$ cat config.mk
export PLATFORM = ihp-sg13g2
export DESIGN_NAME = cu_op_arbiter_flat
export DESIGN_NICKNAME = d
export VERILOG_FILES = /design/src/rtl/cu_op_arbiter_if.sv /design/src/rtl/cu_op_arbiter.sv /design/src/flat_wrapper.sv
export SDC_FILE = /design/constraint.sdc
export NUM_CORES = 1
export LEC_CHECK = 0
export BUFFER_PORTS_ARGS = -buffer_cell sg13g2_buf_2
export CAP_MARGIN = 20
export CORE_MARGIN = 20
export CORE_UTILIZATION = 42
export DETAILED_ROUTE_END_ITERATION = 12
export GPL_TIMING_DRIVEN = 0
export HOLD_SLACK_MARGIN = 0.08
export PLACE_DENSITY = 0.72
export SLEW_MARGIN = 25
export SYNTH_ARGS = -nofsm -noshare
export SYNTH_HDL_FRONTEND = slang
export SYNTH_SLANG_ARGS = --single-unit
$ cat constraint.sdc
create_clock -name clk -period 2 [get_ports clk]
set_clock_uncertainty 0.2 [all_clocks]
set_input_delay 0.1 -clock clk [delete_from_list [all_inputs] [get_ports clk]]
set_output_delay 0.1 -clock clk [all_outputs]
set_load 0.005 [all_outputs]
$ cat src/rtl/cu_op_arbiter_if.sv
// Request/response bus between the two ALU masters and cu_op_arbiter.
// The master modport describes the requester side; slave is the arbiter side.
interface cu_op_arbiter_if;
    logic       req0;
    logic       req1;
    logic [2:0] op0;
    logic [2:0] op1;
    logic [3:0] a0;
    logic [3:0] a1;
    logic [3:0] b0;
    logic [3:0] b1;
    logic       ack0;
    logic       ack1;
    logic       rsp_valid;
    logic       rsp_id;
    logic [3:0] rsp_data;
    logic       rsp_zero;

    modport master (
        output req0, req1, op0, op1, a0, a1, b0, b1,
        input  ack0, ack1, rsp_valid, rsp_id, rsp_data, rsp_zero
    );

    modport slave (
        input  req0, req1, op0, op1, a0, a1, b0, b1,
        output ack0, ack1, rsp_valid, rsp_id, rsp_data, rsp_zero
    );
endinterface

$ cat src/rtl/cu_op_arbiter.sv
// Round-robin arbiter for two ALU masters that sequences each granted op through
// the 4-bit computational unit (load x0, load y0, execute, write back) and returns the result.
module cu_op_arbiter #(
    parameter bit OREG_WB = 1'b1
) (
    input  logic                  clk,
    input  logic                  reset_n,
    cu_op_arbiter_if.slave        bus,
    input  logic [3:0]            data_bus,
    input  logic                  r_eq_0,
    output logic [3:0]            source_sel,
    output logic [3:0]            nibble_ir,
    output logic [8:0]            reg_en,
    output logic                  x_sel,
    output logic                  y_sel,
    output logic                  i_sel
);
    localparam logic [2:0] S_IDLE = 3'd0;
    localparam logic [2:0] S_LDX  = 3'd1;
    localparam logic [2:0] S_LDY  = 3'd2;
    localparam logic [2:0] S_EXE  = 3'd3;
    localparam logic [2:0] S_WB   = 3'd4;

    logic [2:0] state;
    logic [2:0] state_nxt;
    logic       last_grant;
    logic       win0;
    logic       win1;
    logic       grant_ok;
    logic [2:0] op_q;
    logic [3:0] a_q;
    logic [3:0] b_q;
    logic       id_q;
    logic       rsp_valid_q;
    logic       rsp_id_q;
    logic [3:0] rsp_data_q;
    logic       rsp_zero_q;

    // On a tie the master that was not granted last time wins.
    assign win0     = bus.req0 && (!bus.req1 || last_grant);
    assign win1     = bus.req1 && (!bus.req0 || !last_grant);
    assign grant_ok = reset_n && (state == S_IDLE);

    assign bus.ack0      = grant_ok && win0;
    assign bus.ack1      = grant_ok && win1;
    assign bus.rsp_valid = rsp_valid_q;
    assign bus.rsp_id    = rsp_id_q;
    assign bus.rsp_data  = rsp_data_q;
    assign bus.rsp_zero  = rsp_zero_q;

    assign x_sel = 1'b0;
    assign y_sel = 1'b0;
    assign i_sel = 1'b0;

    always_comb begin
        state_nxt = S_IDLE;
        case (state)
            S_IDLE:  state_nxt = (bus.req0 || bus.req1) ? S_LDX : S_IDLE;
            S_LDX:   state_nxt = S_LDY;
            S_LDY:   state_nxt = S_EXE;
            S_EXE:   state_nxt = S_WB;
            default: state_nxt = S_IDLE;
        endcase
    end

    always_ff @(posedge clk or negedge reset_n) begin
        if (!reset_n) begin
            state       <= S_IDLE;
            last_grant  <= 1'b1;
            op_q        <= 3'd0;
            a_q         <= 4'd0;
            b_q         <= 4'd0;
            id_q        <= 1'b0;
            rsp_valid_q <= 1'b0;
            rsp_id_q    <= 1'b0;
            rsp_data_q  <= 4'd0;
            rsp_zero_q  <= 1'b0;
        end else begin
            state       <= state_nxt;
            rsp_valid_q <= (state == S_WB);
            if (state == S_IDLE && (win0 || win1)) begin
                op_q       <= win1 ? bus.op1 : bus.op0;
                a_q        <= win1 ? bus.a1  : bus.a0;
                b_q        <= win1 ? bus.b1  : bus.b0;
                id_q       <= win1;
                last_grant <= win1;
            end
            // Result is on the bus during WB because source_sel selects r.
            if (state == S_WB) begin
                rsp_data_q <= data_bus;
                rsp_zero_q <= r_eq_0;
                rsp_id_q   <= id_q;
            end
        end
    end

    always_comb begin
        source_sel = 4'd10;
        nibble_ir  = 4'd0;
        reg_en     = 9'd0;
        case (state)
            S_LDX: begin
                source_sel = 4'd8;
                nibble_ir  = a_q;
                reg_en[0]  = 1'b1;
            end
            S_LDY: begin
                source_sel = 4'd8;
                nibble_ir  = b_q;
                reg_en[2]  = 1'b1;
            end
            S_EXE: begin
                source_sel = 4'd10;
                nibble_ir  = {1'b0, op_q};
                reg_en[4]  = 1'b1;
            end
            S_WB: begin
                source_sel = 4'd4;
                reg_en[8]  = OREG_WB;
            end
            default: begin
                source_sel = 4'd10;
            end
        endcase
    end
endmodule

$ cat src/flat_wrapper.sv
// flat-port wrapper written by rule: the top's interface ports become plain ports
module cu_op_arbiter_flat 
#(
    parameter bit OREG_WB = 1'b1
)
  (clk, reset_n, data_bus, r_eq_0, source_sel, nibble_ir, reg_en, x_sel, y_sel, i_sel, bus_req0, bus_req1, bus_op0, bus_op1, bus_a0, bus_a1, bus_b0, bus_b1, bus_ack0, bus_ack1, bus_rsp_valid, bus_rsp_id, bus_rsp_data, bus_rsp_zero);
  cu_op_arbiter_if bus_i ();
  input  logic clk;
  input  logic reset_n;
  input  logic [3:0] data_bus;
  input  logic r_eq_0;
  output logic [3:0] source_sel;
  output logic [3:0] nibble_ir;
  output logic [8:0] reg_en;
  output logic x_sel;
  output logic y_sel;
  output logic i_sel;
  input wire logic [$bits(bus_i.req0)-1:0] bus_req0;
  input wire logic [$bits(bus_i.req1)-1:0] bus_req1;
  input wire logic [$bits(bus_i.op0)-1:0] bus_op0;
  input wire logic [$bits(bus_i.op1)-1:0] bus_op1;
  input wire logic [$bits(bus_i.a0)-1:0] bus_a0;
  input wire logic [$bits(bus_i.a1)-1:0] bus_a1;
  input wire logic [$bits(bus_i.b0)-1:0] bus_b0;
  input wire logic [$bits(bus_i.b1)-1:0] bus_b1;
  output wire logic [$bits(bus_i.ack0)-1:0] bus_ack0;
  output wire logic [$bits(bus_i.ack1)-1:0] bus_ack1;
  output wire logic [$bits(bus_i.rsp_valid)-1:0] bus_rsp_valid;
  output wire logic [$bits(bus_i.rsp_id)-1:0] bus_rsp_id;
  output wire logic [$bits(bus_i.rsp_data)-1:0] bus_rsp_data;
  output wire logic [$bits(bus_i.rsp_zero)-1:0] bus_rsp_zero;
  assign bus_i.req0 = bus_req0;
  assign bus_i.req1 = bus_req1;
  assign bus_i.op0 = bus_op0;
  assign bus_i.op1 = bus_op1;
  assign bus_i.a0 = bus_a0;
  assign bus_i.a1 = bus_a1;
  assign bus_i.b0 = bus_b0;
  assign bus_i.b1 = bus_b1;
  assign bus_ack0 = bus_i.ack0;
  assign bus_ack1 = bus_i.ack1;
  assign bus_rsp_valid = bus_i.rsp_valid;
  assign bus_rsp_id = bus_i.rsp_id;
  assign bus_rsp_data = bus_i.rsp_data;
  assign bus_rsp_zero = bus_i.rsp_zero;
  cu_op_arbiter #(.OREG_WB(OREG_WB)) u_core (.clk(clk), .reset_n(reset_n), .bus(bus_i), .data_bus(data_bus), .r_eq_0(r_eq_0), .source_sel(source_sel), .nibble_ir(nibble_ir), .reg_en(reg_en), .x_sel(x_sel), .y_sel(y_sel), .i_sel(i_sel));
endmodule
$ cat ihp-sg13g2_excerpts/config.mk
# Some lines of ihp-sg13g2/config.mk
# The design's config.mk overrides what is set with ?=.
export DONT_USE_CELLS += \
sg13g2_lgcp_1 \
sg13g2_sighold \
sg13g2_slgcp_1 \
sg13g2_dfrbp_2
export IO_PLACER_V ?= Metal2
export IO_PLACER_H ?= Metal3
export MIN_ROUTING_LAYER    ?= Metal2
export MAX_ROUTING_LAYER    ?= Metal5
$ cat ihp-sg13g2_excerpts/tech.lef
# Some lines of ihp-sg13g2/lef/sg13g2_tech.lef
LAYER Metal2
  TYPE ROUTING ;
  DIRECTION VERTICAL ;
  PITCH 0.48 ;
  WIDTH 0.20 ;
END Metal2
LAYER Metal3
  TYPE ROUTING ;
  DIRECTION HORIZONTAL ;
  PITCH 0.42 ;
  WIDTH 0.20 ;
END Metal3
LAYER Metal4
  TYPE ROUTING ;
  DIRECTION VERTICAL ;
  PITCH 0.48 ;
  WIDTH 0.20 ;
END Metal4
LAYER Metal5
  TYPE ROUTING ;
  DIRECTION HORIZONTAL ;
  PITCH 0.42 ;
  WIDTH 0.20 ;
END Metal5
# Some lines of ihp-sg13g2/lef/sg13g2_stdcell.lef
SITE CoreSite
  CLASS CORE ;
  SIZE 0.48 BY 3.78 ;
END CoreSite
$ cat ihp-sg13g2_excerpts/setRC.tcl
# Some lines of ihp-sg13g2/setRC.tcl
# Resistance in kohm and capacitance in pF, per um of wire. Final timing uses extracted values instead.
set_layer_rc -layer Metal2 -resistance 2.53519E-03 -capacitance 1.69121E-04
set_layer_rc -layer Metal3 -resistance 1.54329E-03 -capacitance 1.82832E-04
set_layer_rc -layer Metal4 -resistance 6.31424E-04 -capacitance 1.66454E-04
set_layer_rc -layer Metal5 -resistance 6.84051E-04 -capacitance 8.57431E-05
set_wire_rc -signal -resistance 2.07259E-03 -capacitance 1.73072E-04
set_wire_rc -clock -resistance 2.48603E-03 -capacitance 1.44812E-04
$ cat ihp-sg13g2_excerpts/cells.lib
/* Excerpt of the cell library that the flow read, with its values unchanged. Cells: for some kinds
   of gate, the type with the most total area after synthesis of the first run. It also covers part
   of the worst setup path after synthesis of the first run. Delay tables are given for some arcs of
   that path. Other cells, attributes and tables are omitted. */
/* ihp-sg13g2/lib/sg13g2_stdcell_typ_1p20V_25C.lib */
library (sg13g2_stdcell_typ_1p20V_25C) {
  delay_model : table_lookup;
  capacitive_load_unit (1,pf);
  leakage_power_unit : "1pW";
  time_unit : "1ns";
  voltage_unit : "1V";
  nom_temperature : 25;
  nom_voltage : 1.2;
  operating_conditions (sg13g2_stdcell_typ_1p20V_25C) {
    process : 1;
    temperature : 25;
    voltage : 1.2;
  }
  lu_table_template (TIMING_DELAY_7x7ds1) {
    variable_1 : input_net_transition;
    variable_2 : total_output_net_capacitance;
  }
  cell (sg13g2_a221oi_1) {
    area : 14.5152;
    cell_leakage_power : 157.856;
    pin (Y) {
      direction : "output";
      function : "!((A1*A2)+(B1*B2)+C1)";
    }
    pin (A1) {
      direction : "input";
      capacitance : 0.00296655;
    }
    pin (A2) {
      direction : "input";
      capacitance : 0.00300247;
    }
    pin (B1) {
      direction : "input";
      capacitance : 0.00292453;
    }
    pin (B2) {
      direction : "input";
      capacitance : 0.00302059;
    }
    pin (C1) {
      direction : "input";
      capacitance : 0.0028559;
    }
  }
  cell (sg13g2_and3_2) {
    area : 12.7008;
    pin (X) {
      direction : "output";
      function : "(A*B*C)";
      timing () {
        related_pin : "B";
        timing_sense : positive_unate;
        timing_type : combinational;
        cell_rise (TIMING_DELAY_7x7ds1) {
          index_1 ("0.0186, 0.0966, 0.174, 0.3294, 0.6408, 1.263, 2.5074");
          index_2 ("0.001, 0.0468, 0.078, 0.1296, 0.216, 0.36, 0.6");
          values ( \
            "0.121094, 0.210044, 0.255274, 0.32805, 0.448608, 0.648675, 0.982184", \
            "0.153584, 0.242931, 0.288392, 0.361214, 0.481827, 0.681967, 1.01656", \
            "0.179479, 0.270298, 0.315952, 0.388795, 0.509439, 0.709676, 1.04321", \
            "0.220003, 0.314374, 0.360346, 0.433504, 0.554166, 0.754666, 1.08818", \
            "0.280307, 0.381701, 0.428512, 0.500585, 0.62096, 0.820976, 1.15489", \
            "0.364509, 0.480918, 0.528895, 0.600924, 0.720674, 0.920686, 1.25366", \
            "0.480071, 0.618376, 0.672422, 0.747682, 0.869313, 1.06818, 1.39952" \
          );
        }
      }
    }
    pin (A) {
      direction : "input";
      capacitance : 0.00255446;
    }
    pin (B) {
      direction : "input";
      capacitance : 0.00252396;
    }
    pin (C) {
      direction : "input";
      capacitance : 0.00252784;
    }
  }
  cell (sg13g2_buf_4) {
    area : 14.5152;
    pin (X) {
      direction : "output";
      function : "A";
      timing () {
        related_pin : "A";
        timing_sense : positive_unate;
        timing_type : combinational;
        cell_fall (TIMING_DELAY_7x7ds1) {
          index_1 ("0.0186, 0.0966, 0.174, 0.3294, 0.6408, 1.263, 2.5074");
          index_2 ("0.001, 0.0936, 0.156, 0.2592, 0.432, 0.72, 1.2");
          values ( \
            "0.0624446, 0.126646, 0.162059, 0.219971, 0.3164, 0.47678, 0.744084", \
            "0.0998451, 0.165055, 0.200625, 0.258456, 0.354944, 0.515315, 0.782426", \
            "0.124525, 0.191821, 0.227359, 0.285247, 0.381483, 0.541902, 0.809068", \
            "0.159644, 0.231784, 0.267445, 0.325087, 0.421314, 0.581694, 0.848629", \
            "0.206049, 0.287523, 0.324136, 0.381138, 0.476863, 0.636349, 0.903047", \
            "0.260422, 0.356317, 0.393672, 0.451581, 0.546171, 0.704788, 0.970741", \
            "0.316414, 0.433542, 0.476436, 0.536923, 0.632485, 0.792146, 1.05667" \
          );
        }
      }
    }
    pin (A) {
      direction : "input";
      capacitance : 0.00370215;
    }
  }
  cell (sg13g2_dfrbpq_1) {
    area : 48.9888;
    cell_leakage_power : 510.516;
    pin (Q) {
      direction : "output";
      function : "IQ";
    }
    pin (CLK) {
      direction : "input";
      capacitance : 0.00276968;
    }
    pin (D) {
      direction : "input";
      capacitance : 0.00141962;
    }
    pin (RESET_B) {
      direction : "input";
      capacitance : 0.00508666;
    }
    ff (IQ,IQN) {
      clear : "RESET_B'";
      clocked_on : "CLK";
      next_state : "D";
    }
  }
  cell (sg13g2_inv_1) {
    area : 5.4432;
    cell_leakage_power : 63.0032;
    pin (Y) {
      direction : "output";
      function : "!(A)";
    }
    pin (A) {
      direction : "input";
      capacitance : 0.00286745;
    }
  }
  cell (sg13g2_mux2_1) {
    area : 18.144;
    cell_leakage_power : 246.339;
    pin (X) {
      direction : "output";
      function : "(!S*A0)+(S*A1)";
    }
    pin (A0) {
      direction : "input";
      capacitance : 0.00278055;
    }
    pin (A1) {
      direction : "input";
      capacitance : 0.00288461;
    }
    pin (S) {
      direction : "input";
      capacitance : 0.00505031;
    }
  }
}
; Cells and area after synthesis of the first run, for the excerpt's cell types
[synth_cell_usage]
columns = lib_cell, count, area_um2
row1 = dfrbpq_1, 23, 1126.7
row2 = mux2_1, 9, 163.3
row3 = a221oi_1, 11, 159.7
row4 = inv_1, 24, 130.6
row5 = buf_4, 1, 14.5
row6 = and3_2, 1, 12.7
row7 = types not in the excerpt (20), 64, 598.8
row8 = all cells, 133, 2206.3

; Cell delays on the worst setup path before layout of the first run
; No wires, ideal clock.
[synth_launch]
path_kind = register to register
launch_clock_arrival_ns = 0.0000
[synth_arcs]
columns = lib_cell, pins, edges, input_transition_ns, fanout, load_pF, arc_delay_ns
row1 = dfrbpq_1, CLK -> Q, rise -> fall, 0.0000, 1, 0.0036, 0.1515
row2 = buf_4, A -> X, fall -> fall, 0.0218, 10, 0.0325, 0.0858
row3 = nor3_2, A -> Y, fall -> rise, 0.0394, 9, 0.0258, 0.1875
row4 = and3_2, B -> X, rise -> rise, 0.1957, 3, 0.0148, 0.2127
row5 = buf_8, A -> X, rise -> rise, 0.0594, 10, 0.0302, 0.0872
row6 = a221oi_1, A2 -> Y, rise -> fall, 0.0302, 1, 0.0014, 0.0621
[synth_capture]
arrival_time_ns = 0.7868
required_ns = 1.6688
path_slack_ns = 0.8821

==> metrics.yaml, run 1 <==
syn2layout_area_growth_pct: 53.3
drtPass1Iterations: 4
ys_types: 26
tritoncts: "built"
drc: 0
dp_hpwl_microns: 4420
drv_fanout: 0
avgSynthCellArea_sq_um: 16.6
core_area_sq_um: 4900
setup_violations: 0
post_dp_cell_area_sq_um: 2810
leakagePower_uw: 0.123
clock-root-buffer: "buf_4"
track_usage_pct: 6.89
drt_first_iter_violations: 78
cp_cell_sequence: "buf_4 > nor3_2 > buf_2 > and3_2 > buf_8 > buf_1 > a221oi_1 > dlygate4sd3_1"
relSlewSlack_pct: 88.5
critPathKind: "reg -> reg"
outcome: "completed"
fin_nets: 272
crit_arrival_ns: 1.72
ys_warn_count: 1
final_common_cell: "buf_2"
routed_via_density: 5.40
clock_sinks: 23
antenna_found_initial: 0
fin_tns_setup_ns: 0
diodes: 0
place_congestion: 0.533
synth.area.top_cells: "dfrbpq_1 (51%), mux2_1 (7.4%), a221oi_1 (7.2%), a21oi_1 (6.2%), inv_1 (5.9%)"
post-cts-setup-buffers: 0
hold_viol_final: 0
rows: 18
final_cell_mix: "buf_2 (53), dlygate4sd3_1 (30), buf_1 (26)"
synth_top_area_share_pct: 51.1
grt_pass1_wl_microns: 9350
path_max_fanout: 8
synth_comb_area_leader: "compound AO/OA/AOI/OAI gates"
peakVddDrop_v: 0.00395
fin_crit_sh_pct: 92.1
post-route-min-period_ns: 1.84
drive_gt1_share_pct: 25.8
start_util_pct: 45.0
tightest_slew_ns: 0.287
portBuffers: 50
num_tap_cells: 0
ios: 60
grt_max_degree: 9
htreeDepth: 2
synthSimpleGateAreaFrac_pct: 12.1
maxSlewViolCount: 0
finalPower_uw: 2130
timing.fmax_ghz: 0.543
wl_per_cell_microns: 25.1
synth_mux_area_share_pct: 7.40
syn_area_sq_um: 2210
clock_latency_ns: 0.19
ant_nets: 0
fin_area_sq_um: 3380
seq_area_frac_synth_pct: 51.1
cpMaxStageDelayCell: "dlygate4sd3_1"
synthXorXnorAreaFrac_pct: 0.658
grt_pass1_vias: 1392
synth_seq_cells: 23
powerDensity_nw_per_um2: 630
rsz0062_at_grt: "false"
clockBufferDepth: 2
clk_pin_slew_ns: 0.05
syn_inst: 133
cp-start-kind: "register"
end_kind: "register"
die_y_microns: 112
preCtsSetupSlack_ns: 0.528
hold_ws_ns: 0.119
cp_slowest_stage_delay_ns: 0.42
grt_overflow: 0
final.setup.worst_slack_ns: 0.159
die_w_microns: 112
dieArea_sq_um: 12700
vias: 1296
wl_microns: 6020
crit_required_ns: 1.88
synth_top_area_cell: "dfrbpq_1"
hp-class: "reg -> reg"
maxCapViolations: 0
synth_compound_area_share_pct: 15.4
cts_made_buffers: 5
final cells by class:
type,instances,area [sq um]
plain buffers,18,158
clock buffers,5,72.6
clock inverters,1,5.44
fillers,233,1520
inverters,24,131
multi-input cells,67,784
flip-flops and latches,23,1130
tie cells,9,65.3
repair buffers,93,1040
sequential cells by signal, summed over array words and instances (netlist names), 3 cells and up:
signal	flops
u_core.bus.rsp_data	4
u_core.a_q	4
u_core.b_q	4
u_core.state	3
u_core.op_q	3
worst max-delay path: cells and delay by family, from the launching register on:
kind	cells	cell delay (ns)
AOI/OAI and AO/OA	1	0.15
buffers and inverters	5	0.91
DFF	1	0.17
and+or+nand+nor	2	0.31
synth_stat cells:
library cell  count
or2_1             2
inv_1            24
and3_2            1
o21ai_1           2
xor2_1            1
dfrbpq_1         23
buf_1            14
a221oi_1         11
tielo             1
nand3_1           1
buf_8             1
nand2_1           6
a21oi_1          15
buf_2             2
and4_1            2
and3_1            1
and2_1            1
nor3_2            1
nor2_1            2
buf_4             1
nor3_1            1
nor2b_1           3
mux2_1            9
nand3b_1          3
a21o_1            2
nand2b_1          3
report_power, final:
part           internal, uW  switching (uW)  total [uW]
registers               917            79.4         997
clock network          93.7             102         195
logic                   563             377         940
total                  1570             558        2130
metrics by stage:
stage | utilization, % | cells
after CTS | 69.0 | 240
after detailed placement | 57.4 | 204
after global routing | 69.0 | 240
after global placement | 55.5 | 191
final | 69.0 | 240
after floorplan | - | 141
path summary, 6_finish.rpt:
path | cells past startpoint | slack (ns) | end | from
min | 1 | 0.12 | u_core.id_q | u_core.id_q
max reg2reg | 8 | 0.16 | u_core.op_q[1] | u_core.state[2]
max | 8 | 0.16 | u_core.op_q[1] | u_core.state[2]
min reg2reg | 1 | 0.12 | u_core.id_q | u_core.id_q
max in group asynchronous | 3 | 1.31 | u_core.a_q[0] | reset_n
min in group asynchronous | 3 | 0.13 | u_core.bus.rsp_data[0] | reset_n
metal layers:
metal | vias to the layer above | global-route usage [%] | routed length [microns]
Metal5 | - | 0 | 11
Metal4 | 2 | 0 | 269
Metal3 | 46 | 9.29 | 2350
Metal2 | 587 | 19.7 | 3390
Metal1 | 661 | - | -
repair_timing:
item / in CTS / in global routing
hold buffers: 30 / 0
gates resized for setup: 0 / 1
endpoints found under the setup margin: 0 / 1
endpoints found under the hold margin: 18 / 0
kinds of logic after synthesis:
logic type             Yosys count
other                            1
AND/OR/NAND/NOR                 27
AO/OA/AOI/OAI                   30
buffers and inverters           42
multiplexers                     9
XOR/XNOR                         1
flip-flops                      23
Note: power is estimated with default switching activity, not from simulation.
==> run 2: changes to the inputs <==
CAP_MARGIN = default   (was 20)
CTS_BUF_LIST = sg13g2_buf_8   (was default)
==> metrics.yaml, run 2 (same netlist as run 1, synthesis figures left out) <==
clock_latency_ns: 0.14  # -0.05 ns
path_buf_inv: 5  # unchanged
end_kind: "register"
start_util_pct: 45.0  # unchanged
portBuffers: 50  # unchanged
powerDensity_nw_per_um2: 657  # +4.1%
dieArea_sq_um: 12700  # unchanged
dp_hpwl_microns: 4420  # unchanged
htreeDepth: 2  # unchanged
peakVddDrop_v: 0.00381  # -3.5%
wl_microns: 5960  # -1.0%
rsz0062_at_grt: "false"
core_area_sq_um: 4900  # unchanged
drv_fanout: 0  # unchanged
drt_first_iter_violations: 57  # -27%
timing.fmax_ghz: 0.551  # +1.5%
wl_per_cell_microns: 24.9  # -0.58%
maxSlewViolCount: 0  # unchanged
grt_max_degree: 9  # unchanged
relSlewSlack_pct: 88.9  # +0.33 points
hold_viol_final: 0  # unchanged
leakagePower_uw: 0.123  # +0.15%
final.setup.worst_slack_ns: 0.185  # +0.0266 ns
antenna_found_initial: 0  # unchanged
crit_arrival_ns: 1.64  # -0.08 ns
drtPass1Iterations: 4  # unchanged
grt_pass1_vias: 1370  # -1.6%
cp_cell_sequence: "buf_4 > nor3_2 > buf_2 > and3_2 > buf_8 > buf_1 > a221oi_1 > dlygate4sd3_1"
maxCapViolations: 0  # unchanged
grt_pass1_wl_microns: 9270  # -0.77%
cp-start-kind: "register"
outcome: "completed"
tritoncts: "built"
rows: 18  # unchanged
crit_family: "buffers and inverters"
preCtsSetupSlack_ns: 0.528  # unchanged
fin_crit_sh_pct: 90.7  # -1.3 points
drc: 0  # unchanged
fin_nets: 271  # -0.37%
diodes: 0  # unchanged
final_common_cell: "buf_2"
clock-root-buffer: "buf_8"
post_dp_cell_area_sq_um: 2810  # unchanged
ant_nets: 0  # unchanged
crit_required_ns: 1.82  # -0.06 ns
setup_violations: 0  # unchanged
final_util_pct: 69.6  # +0.59 points
grt_overflow: 0  # unchanged
post-route-min-period_ns: 1.81  # -0.0266 ns
track_usage_pct: 6.88  # -0.0083 points
die_w_microns: 112  # unchanged
path_max_fanout: 8  # unchanged
syn2layout_area_growth_pct: 54.6
tightest_slew_ns: 0.279  # -0.00822 ns
drive_gt1_share_pct: 25.9  # +0.11 points
cpMaxStageDelayCell: "dlygate4sd3_1"
clockBufferDepth: 2  # unchanged
vias: 1259  # -2.9%
place_congestion: 0.533  # unchanged
finalPower_uw: 2240  # +5.0%
ios: 60  # unchanged
num_tap_cells: 0  # unchanged
critPathKind: "reg -> reg"
cts_made_buffers: 5  # unchanged
cp_slowest_stage_delay_ns: 0.41  # about the same
fin_area_sq_um: 3410  # +0.86%
clk_pin_slew_ns: 0.03  # -0.02 ns
fin_tns_setup_ns: 0  # unchanged
hp-class: "reg -> reg"
die_y_microns: 112  # unchanged
final_cell_mix: "buf_2 (53), dlygate4sd3_1 (29), buf_1 (26)"
routed_via_density: 5.27  # -2.4%
clock_sinks: 23  # unchanged
[run 2: cell count changes in the layout (fill, tap and decap cells not counted)]
cell,before,now
buf_4,6,1
buf_8,1,6
dlygate4sd3_1,30,29
[run 2: per-layer routing]
| layer | part of all wire [%] | routed length (microns) | vias to the layer above | track usage, % |
|---|---|---|---|---|
| Metal5 | 0 | 0 | - | 0 |
| Metal1 | - | - | 661 | - |
| Metal4 | 1.8 | 109 | 0 | 0.0774 |
| Metal2 | 58 | 3470 | 574 | 19.1 |
| Metal3 | 40 | 2380 | 24 | 9.64 |
[run 2: layout make-up]
type	count	area (sq um)
repair buffers	92	1020
clock inverters	1	5.44
flip-flops and latches	23	1130
multi-input cells	67	784
inverters	24	131
clock buffers	5	118
tie cells	9	65.3
plain buffers	18	158
fillers	226	1490
[run 2: path summary, 6_finish.rpt]
kind	from	cells past startpoint	slack [ns]	endpoint
min	u_core.id_q	1	0.11	u_core.id_q
min reg2reg	u_core.id_q	1	0.11	u_core.id_q
max reg2reg	u_core.state[2]	8	0.19	u_core.a_q[3]
max in group asynchronous	reset_n	3	1.24	u_core.a_q[0]
min in group asynchronous	reset_n	3	0.18	u_core.id_q
max	u_core.state[2]	8	0.19	u_core.a_q[3]
[run 2: per-stage QoR]
step           cells  hold WS (ns)
6_report         239         0.113
5_1_grt          239         0.120
4_1_cts          239         0.114
3_5_place_dp     204        0.0789
3_3_place_gp     191        0.0773
2_1_floorplan    141      -0.00299
[run 2: repair_timing]
item,4_1_cts,5_1_grt
endpoints found under the hold margin,17,0
hold buffers,29,0
endpoints found under the setup margin,0,1
setup buffers,0,0
gates resized for setup,0,1
[run 2: report_power, final]
| group | internal (uW) | switching, uW |
|---|---|---|
| logic | 562 | 381 |
| registers | 920 | 79.2 |
| clock network | 186 | 112 |
| total | 1670 | 572 |
==> run 3: changes to the inputs <==
SKIP_LAST_GASP = 1   (was default)
clock period = 2.2 ns   (was 2 ns; I/O delays follow)
==> metrics.yaml, run 3 (same netlist as run 1, synthesis figures left out) <==
crit_arrival_ns: 1.70  # +0.06 ns
drive_gt1_share_pct: 25.5  # -0.42 points
register_area_sq_um: 1130  # unchanged
timing.fmax_ghz: 0.534  # -3.2%
seqPwrFrac_pct: 44.7  # about the same
syn2layout_area_growth_pct: 54.5  # about the same
preCtsSetupSlack_ns: 0.728  # +0.200 ns
final_cell_mix: "buf_2 (52), dlygate4sd3_1 (29), buf_1 (27)"
reg2reg_depth: 8  # unchanged
tritoncts: "built"
peakVddDrop_v: 0.00269  # -29%
final_common_cell: "buf_2"
cpMaxStageDelayCell: "dlygate4sd3_1"
rsz0062_at_grt: "false"
portBuffers: 50  # unchanged
clock_latency_ns: 0.14  # about the same
drt_first_iter_violations: 63  # +11%
clk_pin_slew_ns: 0.03  # about the same
ff2ff_setup_slack_ns: 0.33  # +0.14 ns
worst_r2r_startpoint: "u_core.state[2]"
dp_hpwl_microns: 4420  # unchanged
hold_viol_final: 0  # unchanged
crit_start: "u_core.state[2]"
grt_pass1_wl_microns: 9270  # unchanged
holdPathStages: 1  # unchanged
p_switching_uw: 519  # -9.2%
core_area_sq_um: 4900  # unchanged
post-route-min-period_ns: 1.87  # +0.0591 ns
drtPass1Iterations: 4  # unchanged
maxCapViolations: 0  # unchanged
outcome: "completed"
drv_fanout: 0  # unchanged
critPathKind: "reg -> reg"
fin_crit_sh_pct: 85.2  # -5.6 points
antenna_found_initial: 0  # unchanged
wl_per_cell_microns: 24.9  # -0.13%
grt_max_degree: 9  # unchanged
relSlewSlack_pct: 88.9  # about the same
cp_cell_sequence: "buf_4 > nor3_2 > buf_1 > and3_2 > buf_8 > buf_1 > a221oi_1 > dlygate4sd3_1"
min-delay-start: "u_core.id_q"
cp-start-kind: "register"
clockBufferDepth: 2  # unchanged
clock-root-buffer: "buf_8"
hold_end: "u_core.id_q"
num_tap_cells: 0  # unchanged
dieArea_sq_um: 12700  # unchanged
drt-metal2-wl_microns: 3480  # +0.29%
clock_sinks: 23  # unchanged
p_int_uw: 1510  # -9.2%
p_sw_share_pct: 25.5  # about the same
setup_violations: 0  # unchanged
multi_input_area_sq_um: 784  # unchanged
place_congestion: 0.533  # unchanged
powerDensity_nw_per_um2: 596  # -9.2%
tightest_slew_ns: 0.279  # -0.000262 ns
ant_nets: 0  # unchanged
final_util_pct: 69.6  # about the same
track_usage_pct: 6.88  # unchanged
start_util_pct: 45.0  # unchanged
combPwrFrac_pct: 42.0  # about the same
grt_overflow: 0  # unchanged
route.metal4.wl_microns: 103  # -5.5%
hp-class: "reg -> reg"
path_max_fanout: 8  # unchanged
cts_made_buffers: 5  # unchanged
htreeDepth: 2  # unchanged
rows: 18  # unchanged
final.setup.worst_slack_ns: 0.326  # +0.141 ns
fin_tns_setup_ns: 0  # unchanged
leakagePower_uw: 0.123  # about the same
die_y_microns: 112  # unchanged
wl_microns: 5950  # -0.13%
crit_required_ns: 2.02  # +0.20 ns
nFillCells: 226  # unchanged
fin_nets: 271  # unchanged
ios: 60  # unchanged
drc: 0  # unchanged
end_kind: "register"
grt_pass1_vias: 1370  # unchanged
post-cts-setup-buffers: 0  # unchanged
crit_top_cell: "buf_1"
p_clk_share_pct: 13.3  # about the same
dr_wl_metal3_microns: 2370  # -0.46%
diodes: 0  # unchanged
maxSlewViolCount: 0  # unchanged
vias: 1249  # -0.79%
die_w_microns: 112  # unchanged
routed_via_density: 5.23  # -0.79%
cp_slowest_stage_delay_ns: 0.41  # about the same
rr_endpoint: "u_core.a_q[1]"
## run 3: how the worst max path moves through the flow
stage / endpoint / slack, ns / cells after the start
finish: u_core.a_q[1] / 0.33 / 8
global placement: bus_ack1 / 0.88 / 5
global route: u_core.a_q[2] / 0.20 / 8
detailed placement: u_core.a_q[1] / 0.73 / 7
floorplan: u_core.a_q[0] / 1.08 / 5
CTS: u_core.a_q[3] / 0.35 / 8
## run 3: through the flow
stage / hold WS, ns / std cells / area, sq um / total power, uW
after global placement: 0.0776 / 191 / 2720 / 1500
final: 0.113 / 239 / 3410 / 2030
after global routing: 0.120 / 239 / 3410 / 2140
after CTS: 0.115 / 239 / 3410 / 2010
after floorplan: 0.00701 / 141 / 2260 / 1270
after detailed placement: 0.0789 / 204 / 2810 / 1560
## run 3: critical path: cells and delay by family, from the launching register on
| kind | cells | cell delay, ns |
|---|---|---|
| AO/OA/AOI/OAI | 1 | 0.13 |
| buffers and inverters | 5 | 0.93 |
| AND/OR/NAND/NOR | 2 | 0.32 |
| flip-flops | 1 | 0.17 |
## run 3: power by group through the flow
stage | Combinational, uW | Clock (uW) | Sequential (uW)
final | 853 | 271 | 908
after global routing | 932 | 287 | 923
after CTS | 834 | 273 | 905
after detailed placement | 648 | 0 | 907
after global placement | 602 | 0 | 901
after floorplan | 376 | 0 | 891
## run 3: final cells by class
type | count | area share [%]
sequential | 23 | 33.0
timing repair buffer | 92 | 30.0
multi-input combinational | 67 | 23.0
buffer | 18 | 4.63
inverter | 24 | 3.83
clock buffer | 5 | 3.46
tie | 9 | 1.92
clock inverter | 1 | 0.160
## run 3: layer usage
metal	global-route usage (%)	part of all wire (%)
Metal5	0	0
Metal4	0.0774	1.7
Metal3	9.64	40
Metal2	19.1	58
## run 3: what timing repair did
action / in CTS / in global routing
resized for setup: 0 / 0
endpoints found under the hold margin: 17 / 0
hold buffers: 29 / 0
